## src/rtl/motion_pkg.sv

```systemverilog
// Shared motion-control definitions: velocity word layout (two's complement,
// F fraction bits plus sign) and the watchdog-disable encoding.
package motion_pkg;

    localparam int VEL_F_DEFAULT = 10;
    localparam int WD_DISABLED   = 0;

    function automatic int vel_width(input int f);
        return f + 1;
    endfunction

    // Sign bit sits directly above the fraction bits, as in stepgen.
    function automatic int vel_sign_bit(input int f);
        return f;
    endfunction

endpackage

```

## src/rtl/tick_divider.sv

```systemverilog
// Update-rate divider: one-cycle registered strobe every update_div+1 clocks.
module tick_divider #(
    parameter int D = 16
) (
    input  logic         clk,
    input  logic         reset,
    input  logic [D-1:0] update_div,
    output logic         tick
);

    logic [D-1:0] div_cnt;

    // >= rather than == so a lowered update_div takes effect at once.
    always_ff @(posedge clk) begin
        if (reset) begin
            div_cnt <= '0;
            tick    <= 1'b0;
        end else if (div_cnt >= update_div) begin
            div_cnt <= '0;
            tick    <= 1'b1;
        end else begin
            div_cnt <= div_cnt + D'(1);
            tick    <= 1'b0;
        end
    end

endmodule

```

## src/rtl/velocity_ramp.sv

```systemverilog
// Acceleration-limited velocity source feeding stepgen: one-entry command slot,
// per-tick slew toward target, and a watchdog that ramps to zero on host loss.
module velocity_ramp
    import motion_pkg::*;
#(
    parameter int F  = VEL_F_DEFAULT,
    parameter int A  = 8,
    parameter int D  = 16,
    parameter int WD = 24
) (
    input  logic          clk,
    input  logic          reset,
    input  logic          cmd_valid,
    output logic          cmd_ready,
    input  logic [F:0]    cmd_velocity,
    input  logic [A-1:0]  accel,
    input  logic [D-1:0]  update_div,
    input  logic [WD-1:0] wd_timeout,
    output logic [F:0]    velocity,
    output logic          tick,
    output logic          at_target,
    output logic          wd_tripped
);

    localparam int VW = vel_width(F);
    localparam int SB = vel_sign_bit(F);

    logic [F:0]    target, pending;
    logic          pending_flag;
    logic [WD-1:0] wd_cnt;

    logic [F:0]    target_n, pending_n, vel_n, slew_vel;
    logic          pflag_n, trip_n;
    logic [WD-1:0] wd_cnt_n;
    logic          accept, wd_term;

    logic signed [F+1:0] diff;
    logic [F+1:0]        tgt_x, vel_x, mag, acc_x;

    tick_divider #(.D(D)) u_div (
        .clk        (clk),
        .reset      (reset),
        .update_div (update_div),
        .tick       (tick)
    );

    assign accept  = cmd_valid && cmd_ready;
    assign wd_term = (wd_timeout != WD'(WD_DISABLED)) &&
                     (wd_cnt == wd_timeout - WD'(1)) && !accept;

    // One extra bit of headroom so target - velocity never wraps.
    always_comb begin
        tgt_x = {target[SB], target};
        vel_x = {velocity[SB], velocity};
        acc_x = {{(F+2-A){1'b0}}, accel};
        diff  = $signed(tgt_x) - $signed(vel_x);
        mag   = diff[F+1] ? F'(0) - diff : diff;
        if (mag <= acc_x)
            slew_vel = target;
        else if (diff[F+1])
            slew_vel = VW'(vel_x - acc_x);
        else
            slew_vel = VW'(vel_x + acc_x);
    end

    always_comb begin
        target_n  = target;
        pending_n = pending;
        pflag_n   = pending_flag;
        vel_n     = velocity;
        trip_n    = wd_tripped;
        wd_cnt_n  = wd_cnt;
        // Velocity slews toward the pre-tick target; a new target bites next tick.
        if (tick) begin
            vel_n = slew_vel;
            if (pending_flag) begin
                target_n = pending;
                pflag_n  = 1'b0;
            end
        end
        if (accept) begin
            pending_n = cmd_velocity;
            pflag_n   = 1'b1;
            trip_n    = 1'b0;
            wd_cnt_n  = '0;
        end else begin
            if (wd_cnt != '1)
                wd_cnt_n = wd_cnt + WD'(1);
            if (wd_term) begin
                trip_n   = 1'b1;
                target_n = '0;
                pflag_n  = 1'b0;
            end
        end
    end

    always_ff @(posedge clk) begin
        if (reset) begin
            velocity     <= '0;
            target       <= '0;
            pending      <= '0;
            pending_flag <= 1'b0;
            cmd_ready    <= 1'b1;
            at_target    <= 1'b1;
            wd_tripped   <= 1'b0;
            wd_cnt       <= '0;
        end else begin
            velocity     <= vel_n;
            target       <= target_n;
            pending      <= pending_n;
            pending_flag <= pflag_n;
            cmd_ready    <= !pflag_n;
            at_target    <= (vel_n == target_n);
            wd_tripped   <= trip_n;
            wd_cnt       <= wd_cnt_n;
        end
    end

endmodule

```

## config.mk

```make
export PLATFORM = asap7
export DESIGN_NAME = velocity_ramp
export DESIGN_NICKNAME = d
export VERILOG_FILES = /design/src/rtl/motion_pkg.sv /design/src/rtl/tick_divider.sv /design/src/rtl/velocity_ramp.sv
export SDC_FILE = /design/constraint.sdc
export NUM_CORES = 1
export LEC_CHECK = 0
export ABC_AREA = 1
export BUFFER_PORTS_ARGS = -buffer_cell BUFx2_ASAP7_75t_R
export CORE_MARGIN = 1.5
export CORE_UTILIZATION = 61
export CORNER = TC
export DETAILED_ROUTE_END_ITERATION = 6
export GPL_TIMING_DRIVEN = 0
export PLACE_DENSITY_LB_ADDON = 0.1
export SLEW_MARGIN = 30
export SYNTH_ARGS = -nofsm -noshare
export SYNTH_HDL_FRONTEND = slang
export SYNTH_SLANG_ARGS = --single-unit
```

## constraint.sdc

```tcl
# times in ps, capacitances in fF
create_clock -name clk -period 720 [get_ports clk]
set_input_delay 36 -clock clk [delete_from_list [all_inputs] [get_ports clk]]
set_output_delay 36 -clock clk [all_outputs]
set_load 2 [all_outputs]
```

==> impl_metrics.toml, run 1 <==
[run_status]
status = "complete, no violations"

[worst_setup_path]
crit_path_frequent_cell = "NAND2x1"
crit_required_ps = 772
path_max_fanout = 10
path_buf_inv = 3
worstRegToRegCells = 25
cp.depth = 25
worstPathArrival_ps = 702
crit_type = "reg -> reg"
cpPeakStageDelay_ps = 73
critPathTopFamily = "simple AND/OR/NAND/NOR gates"
startpoint_type = "register"
cpMaxStageDelayCell = "DFFHQNx1"
crit_path_end_kind = "register"

[placement]
hpwl_mm = 1.73
gp_congestion = 0.573
port_buffers = 73
dpl_cell_area_um2 = 124
place_ws_ps = 67.4

[synth]
syn_inst = 1029
synthAdderAreaFrac = 0.00805
yosysWarnings = 1
synth.distinct_cells = 46
ys.flop_type = "DFFHQNx1"
synth-simple-area-share = 0.371
synth_common_cells = "158 x INVx1, 144 x NAND2x1, 138 x NOR2x1"
synth_comb_area_leader = "simple AND/OR/NAND/NOR gates"
synth_top_area_cell = "DFFHQNx1"
synth_top_area_frac = 0.196
synth-seq-area-share = 0.196
avgSynthCellArea_um2 = 0.113
syn_nets = 1093
synthTopCellsByArea = "DFFHQNx1 20%, NAND2x1 11%, NOR2x1 10%"
async_flop_share = 0
ys_ff_latch = 78
synthXorXnorAreaFrac = 0.121
synth.most_common_cell = "INVx1"
synth_compound_area_frac = 0.211
syn_area_um2 = 116

[drt]
ant_nets = 0
vias = 7920
routed_wl_mm = 1.97
drc = 0
first_pass_iters = 3
drtIter0Drc = 73
avgRoutedWirePerCell_um = 1.61
via_per_inst = 6.45

[floorplanning]
core_um2 = 186
die_h_um = 16.8
start_util = 0.624
boundaryPins = 77
row_count = 50
die_w_um = 16.8
die_area_um2 = 282

[final_layout]
fin_nets = 1187
regArea_um2 = 22.7
multiInputGateArea_um2 = 82.5
fin_area_um2 = 127
num-fill-cells = 1053
insertedDiodeCount = 0
fin_util = 0.685
drive_gt1_frac = 0.289
syn_to_final_growth_pct = 9.86

[min_path]
holdPathStages = 2
hold_path.class = "in -> reg"

[global_route]
grt_max_degree = 14
grt_pass1_wl_mm = 3.28
grt_overflow = 0
grt_usage = 0.0858
grt_pass1_vias = 7530

[timing]
finalSetupTns_ps = 0
fin_ws_ps = 70.1
hold_viol = 0
finalCritPeriodShare = 0.903
layout_min_cycle_time_ps = 650
rsz0062_at_grt = "no"
slew_violations = 0
finalSetupViolCount = 0
tightest_slew_ps = 115
fmax_mhz = 1540
max-slew-margin-rel = 0.639
holdWs_ps = 3.76
finalClockSkew_ps = 4.78

[cts]
h-tree-depth = 3
clk_pin_slew_ps = 25
cts_tree = "done"
cts_setup_buffers = 0
cts-resized-gates = 0
cts_buffer_depth = 2
cts_root_buffer = "BUFx4"
cts_sinks = 78
cts_inserted_buffers = 9
clock_latency_ps = 65

[pwr]
p_per_area_nw_per_um2 = 2310
irDropWorstVdd_uv = 1750
leakage_nw = 123

[flow_run]
cap_violations = 0
[timing repair]
| item | CTS | global route |
|---|---|---|
| hold buffers | 8 | 2 |
| hold endpoints to repair | 10 | 2 |
| setup endpoints to repair | 0 | 0 |
[sequential cells by signal (all words and copies together) (netlist names)]
name	cells
pending	11
velocity	11
pending_flag	1
u_div.tick	1
u_div.div_cnt	16
wd_tripped	1
at_target	1
target	11
cmd_ready	1
wd_cnt	24
[routing by layer]
metal	GRT usage	vias to the layer above	routed length, um
M7	0	-	0
M6	0	0	0
M5	0.0176	0	48
M4	0.0176	54	108
M3	0.197	235	1070
M2	0.178	4212	748
M1	-	3419	-
[path summary, 6_finish.rpt]
kind	startpoint	end	slack, ps
hold reg to reg	pending[9]	pending[9]	55
hold / removal	cmd_velocity[6]	pending[6]	4
setup reg to reg	target[0]	at_target	70
setup / recovery	target[0]	at_target	70
[area by class of cell]
type,instances,area share
Multi-Input combinational cell,751,0.648
Sequential cell,78,0.179
Timing Repair Buffer,83,0.0475
Clock buffer,14,0.0182
Tap cell,100,0.0229
Inverter,173,0.0623
Buffer,27,0.0219
Clock inverter,2,0.00114
[power breakdown]
part | switching (mW) | internal, mW | leakage, nW | total, mW
combinational | 0.0268 | 0.0231 | 102 | 0.0501
sequential | 0.00209 | 0.130 | 17.2 | 0.132
clock | 0.0468 | 0.0652 | 3.41 | 0.112
[placed cells by master, fill, tap and decap left out, drive strengths merged, types with 4 or more instances in the layout]
| cell type | n |
|---|---|
| BUF | 124 |
| NOR3 | 15 |
| OAI21 | 66 |
| OA21 | 27 |
| OR3 | 10 |
| INV | 175 |
| XOR2 | 75 |
| OA211 | 9 |
| XNOR2 | 12 |
| MAJ | 4 |
| AND3 | 42 |
| AOI21 | 69 |
| DFFHQN | 78 |
| OR2 | 4 |
| NOR2 | 147 |
| NAND3 | 23 |
| NAND2 | 156 |
| AO21 | 32 |
| AND2 | 36 |
| AOI211 | 4 |
[cells by family (layout without fill, tap and decap cells)]
kind of cell,Yosys count,after routing
simple gates,441,441
fa+ha+maj,6,6
xor+xnor,87,87
buf+inv,200,299
flops,78,78
compound gates,217,217
[stage by stage]
step | cells | power [mW]
2_1_floorplan | 1029 | 0.175
3_3_place_gp | 1202 | 0.187
3_5_place_dp | 1202 | 0.187
4_1_cts | 1226 | 0.294
5_1_grt | 1228 | 0.301
6_report | 1228 | 0.294
[worst register-to-register path: stages (launching register included)]
cell and delay [ps]:
DFFHQNx1 73, INVx2 23, NOR2x2 19, FAx1 43, NAND2x2 21, AOI21x1 25
XOR2x2 35, NAND2x1 25, NOR2x1 28, NAND2x1 19, OAI21x1 23, NAND2x1 22
NAND2x1 18, NAND3x2 24, NOR2x1 18, NAND2x1 20, INVx1 13, AOI21x1 36
BUFx6f 37, NOR2x1 18, OAI21x1 22, XOR2x1 27, NAND2x1 12, NOR2x1 12
NAND2x1 12, OAI21x1 14
(Power assumes the default switching activity.)
==> inputs of run 2 (changes only) <==
Settings changed: CELL_PAD_IN_SITES_DETAIL_PLACEMENT set to 1, CELL_PAD_IN_SITES_GLOBAL_PLACEMENT set to 2, CORE_UTILIZATION 61 to 39.
==> impl_metrics.toml, run 2 (synthesis gave the netlist of run 1 again) <==
[placement]
port_buffers = 73
gp_congestion = 0.549
place_ws_ps = 56.9
dpl_cell_area_um2 = 125
hpwl_mm = 2.04

[global_route]
grt_pass1_wl_mm = 3.76
grtUsagem3 = 0.159
grt.m2_usage = 0.146
grt_usage = 0.0696
grt_max_degree = 14
busiest_layer = "M3"
use_m4 = 0.0122
grt_overflow = 0
grt_pass1_vias = 7990

[timing]
finalClockSkew_ps = 4.92
slew_violations = 0
fmax_mhz = 1520
fin_ws_ps = 61.4
finalSetupViolCount = 0
finalCritPeriodShare = 0.915
max-slew-margin-rel = 0.616
hold_viol = 0
rsz0062_at_grt = "no"
finalSetupTns_ps = 0
tightest_slew_ps = 123
layout_min_cycle_time_ps = 659

[pwr]
leakage_nw = 123
p_per_area_nw_per_um2 = 2330
irDropWorstVdd_uv = 1310

[final_layout]
insertedDiodeCount = 0
largest_registers = "wd_cnt: 24 flops, u_div.div_cnt: 16 flops"
largest_register_ffs = 24
regMostFlops = "wd_cnt"
fin_area_um2 = 128
num-fill-cells = 2080
syn_to_final_growth_pct = 10.7
final_cell_mix = "158 x INVx1, 144 x NAND2x1, 138 x NOR2x1"
drive_gt1_frac = 0.290
fin_nets = 1188
final_common_cell = "INVx1"

[floorplanning]
core_um2 = 293
row_count = 63
die_area_um2 = 410
start_util = 0.396
boundaryPins = 77
die_w_um = 20.2
die_h_um = 20.2

[worst_setup_path]
crit_path_frequent_cell = "NAND2x1"
worstRegToRegCells = 25
crit_path_end_kind = "register"
cpPeakStageDelay_ps = 74
crit_type = "reg -> reg"
crit_required_ps = 772
cpMaxStageDelayCell = "DFFHQNx1"
worstPathArrival_ps = 710
startpoint_type = "register"
r2r-end = "at_target"
reg2reg_from = "target[0]"
rrSetupSlack_ps = 61
path_max_fanout = 10

[cts]
clk_pin_slew_ps = 27
cts-resized-gates = 0
cts_tree = "done"
cts_buffer_depth = 2
cts_root_buffer = "BUFx4"
cts_sinks = 78
clock_latency_ps = 65
h-tree-depth = 3
cts_inserted_buffers = 9

[drt]
first_pass_iters = 2
vias = 7839
via_per_inst = 6.25
avgRoutedWirePerCell_um = 1.82
drtIter0Drc = 75
routed_wl_mm = 2.28
ant_nets = 0
drc = 0

[min_path]
min_to = "pending[4]"
hold_path.class = "in -> reg"
holdPathStages = 2
hp-start = "cmd_velocity[4]"

[run_status]
status = "complete, no violations"

[flow_run]
cap_violations = 0
## run 2: cell types whose count changed in the layout (fill, tap and decap cells not counted), sizes merged
cell	previous run	this run
BUF	124	125
## run 2: how the worst max path moves through the flow
stage,cells past startpoint,slack (ps),startpoint,endpoint
global route,25,32,target[0],at_target
detailed placement,25,57,target[0],at_target
global placement,25,56,target[0],at_target
floorplan,24,130,target[0],at_target
CTS,25,55,target[0],at_target
finish,25,61,target[0],at_target
## run 2: per-stage QoR
stage	instances	utilization	power [mW]	hold slack, ps
after floorplan	1029	-	0.175	43.1
after global placement	1228	0.426	0.188	54.8
after detailed placement	1228	0.426	0.188	55.3
after CTS	1255	0.438	0.302	2.17
after global routing	1255	0.438	0.308	0.507
final	1255	0.438	0.299	4.75
## run 2: report_power, final
part	internal [mW]	switching, mW
Clock	0.0688	0.0473
Combinational	0.0232	0.0272
Sequential	0.130	0.00201
## run 2: worst max-delay path: cells and delay by family (launching register included)
family	cells	cell delay (ps)
adder cells (fa/ha/maj)	1	44
XOR/XNOR	2	62
flip-flops	1	74
AO/OA/AOI/OAI	5	121
buffers and inverters	3	73
AND/OR/NAND/NOR	14	261
## run 2: metal layers
layer / routed length [um] / part of all wire
M2: 927 / 0.41
M6: 0 / 0
M5: 61 / 0.027
M7: 0 / 0
M4: 68 / 0.030
M3: 1230 / 0.54
## run 2: layout make-up
cell class                      instances  area, um2  share of cell area
Multi-Input combinational cell        751       82.5               0.643
Sequential cell                        78       22.7               0.177
Inverter                              173       7.93              0.0618
Timing Repair Buffer                   84       6.12              0.0477
Tap cell                              126       3.67              0.0286
Buffer                                 27       2.78              0.0217
Clock buffer                           14       2.42              0.0189
Clock inverter                          2      0.146             0.00114
## run 2: what timing repair did
| item | in CTS | in global routing |
|---|---|---|
| setup buffers | 0 | 0 |
| hold buffers | 11 | 0 |
| hold endpoints to repair | 13 | 0 |
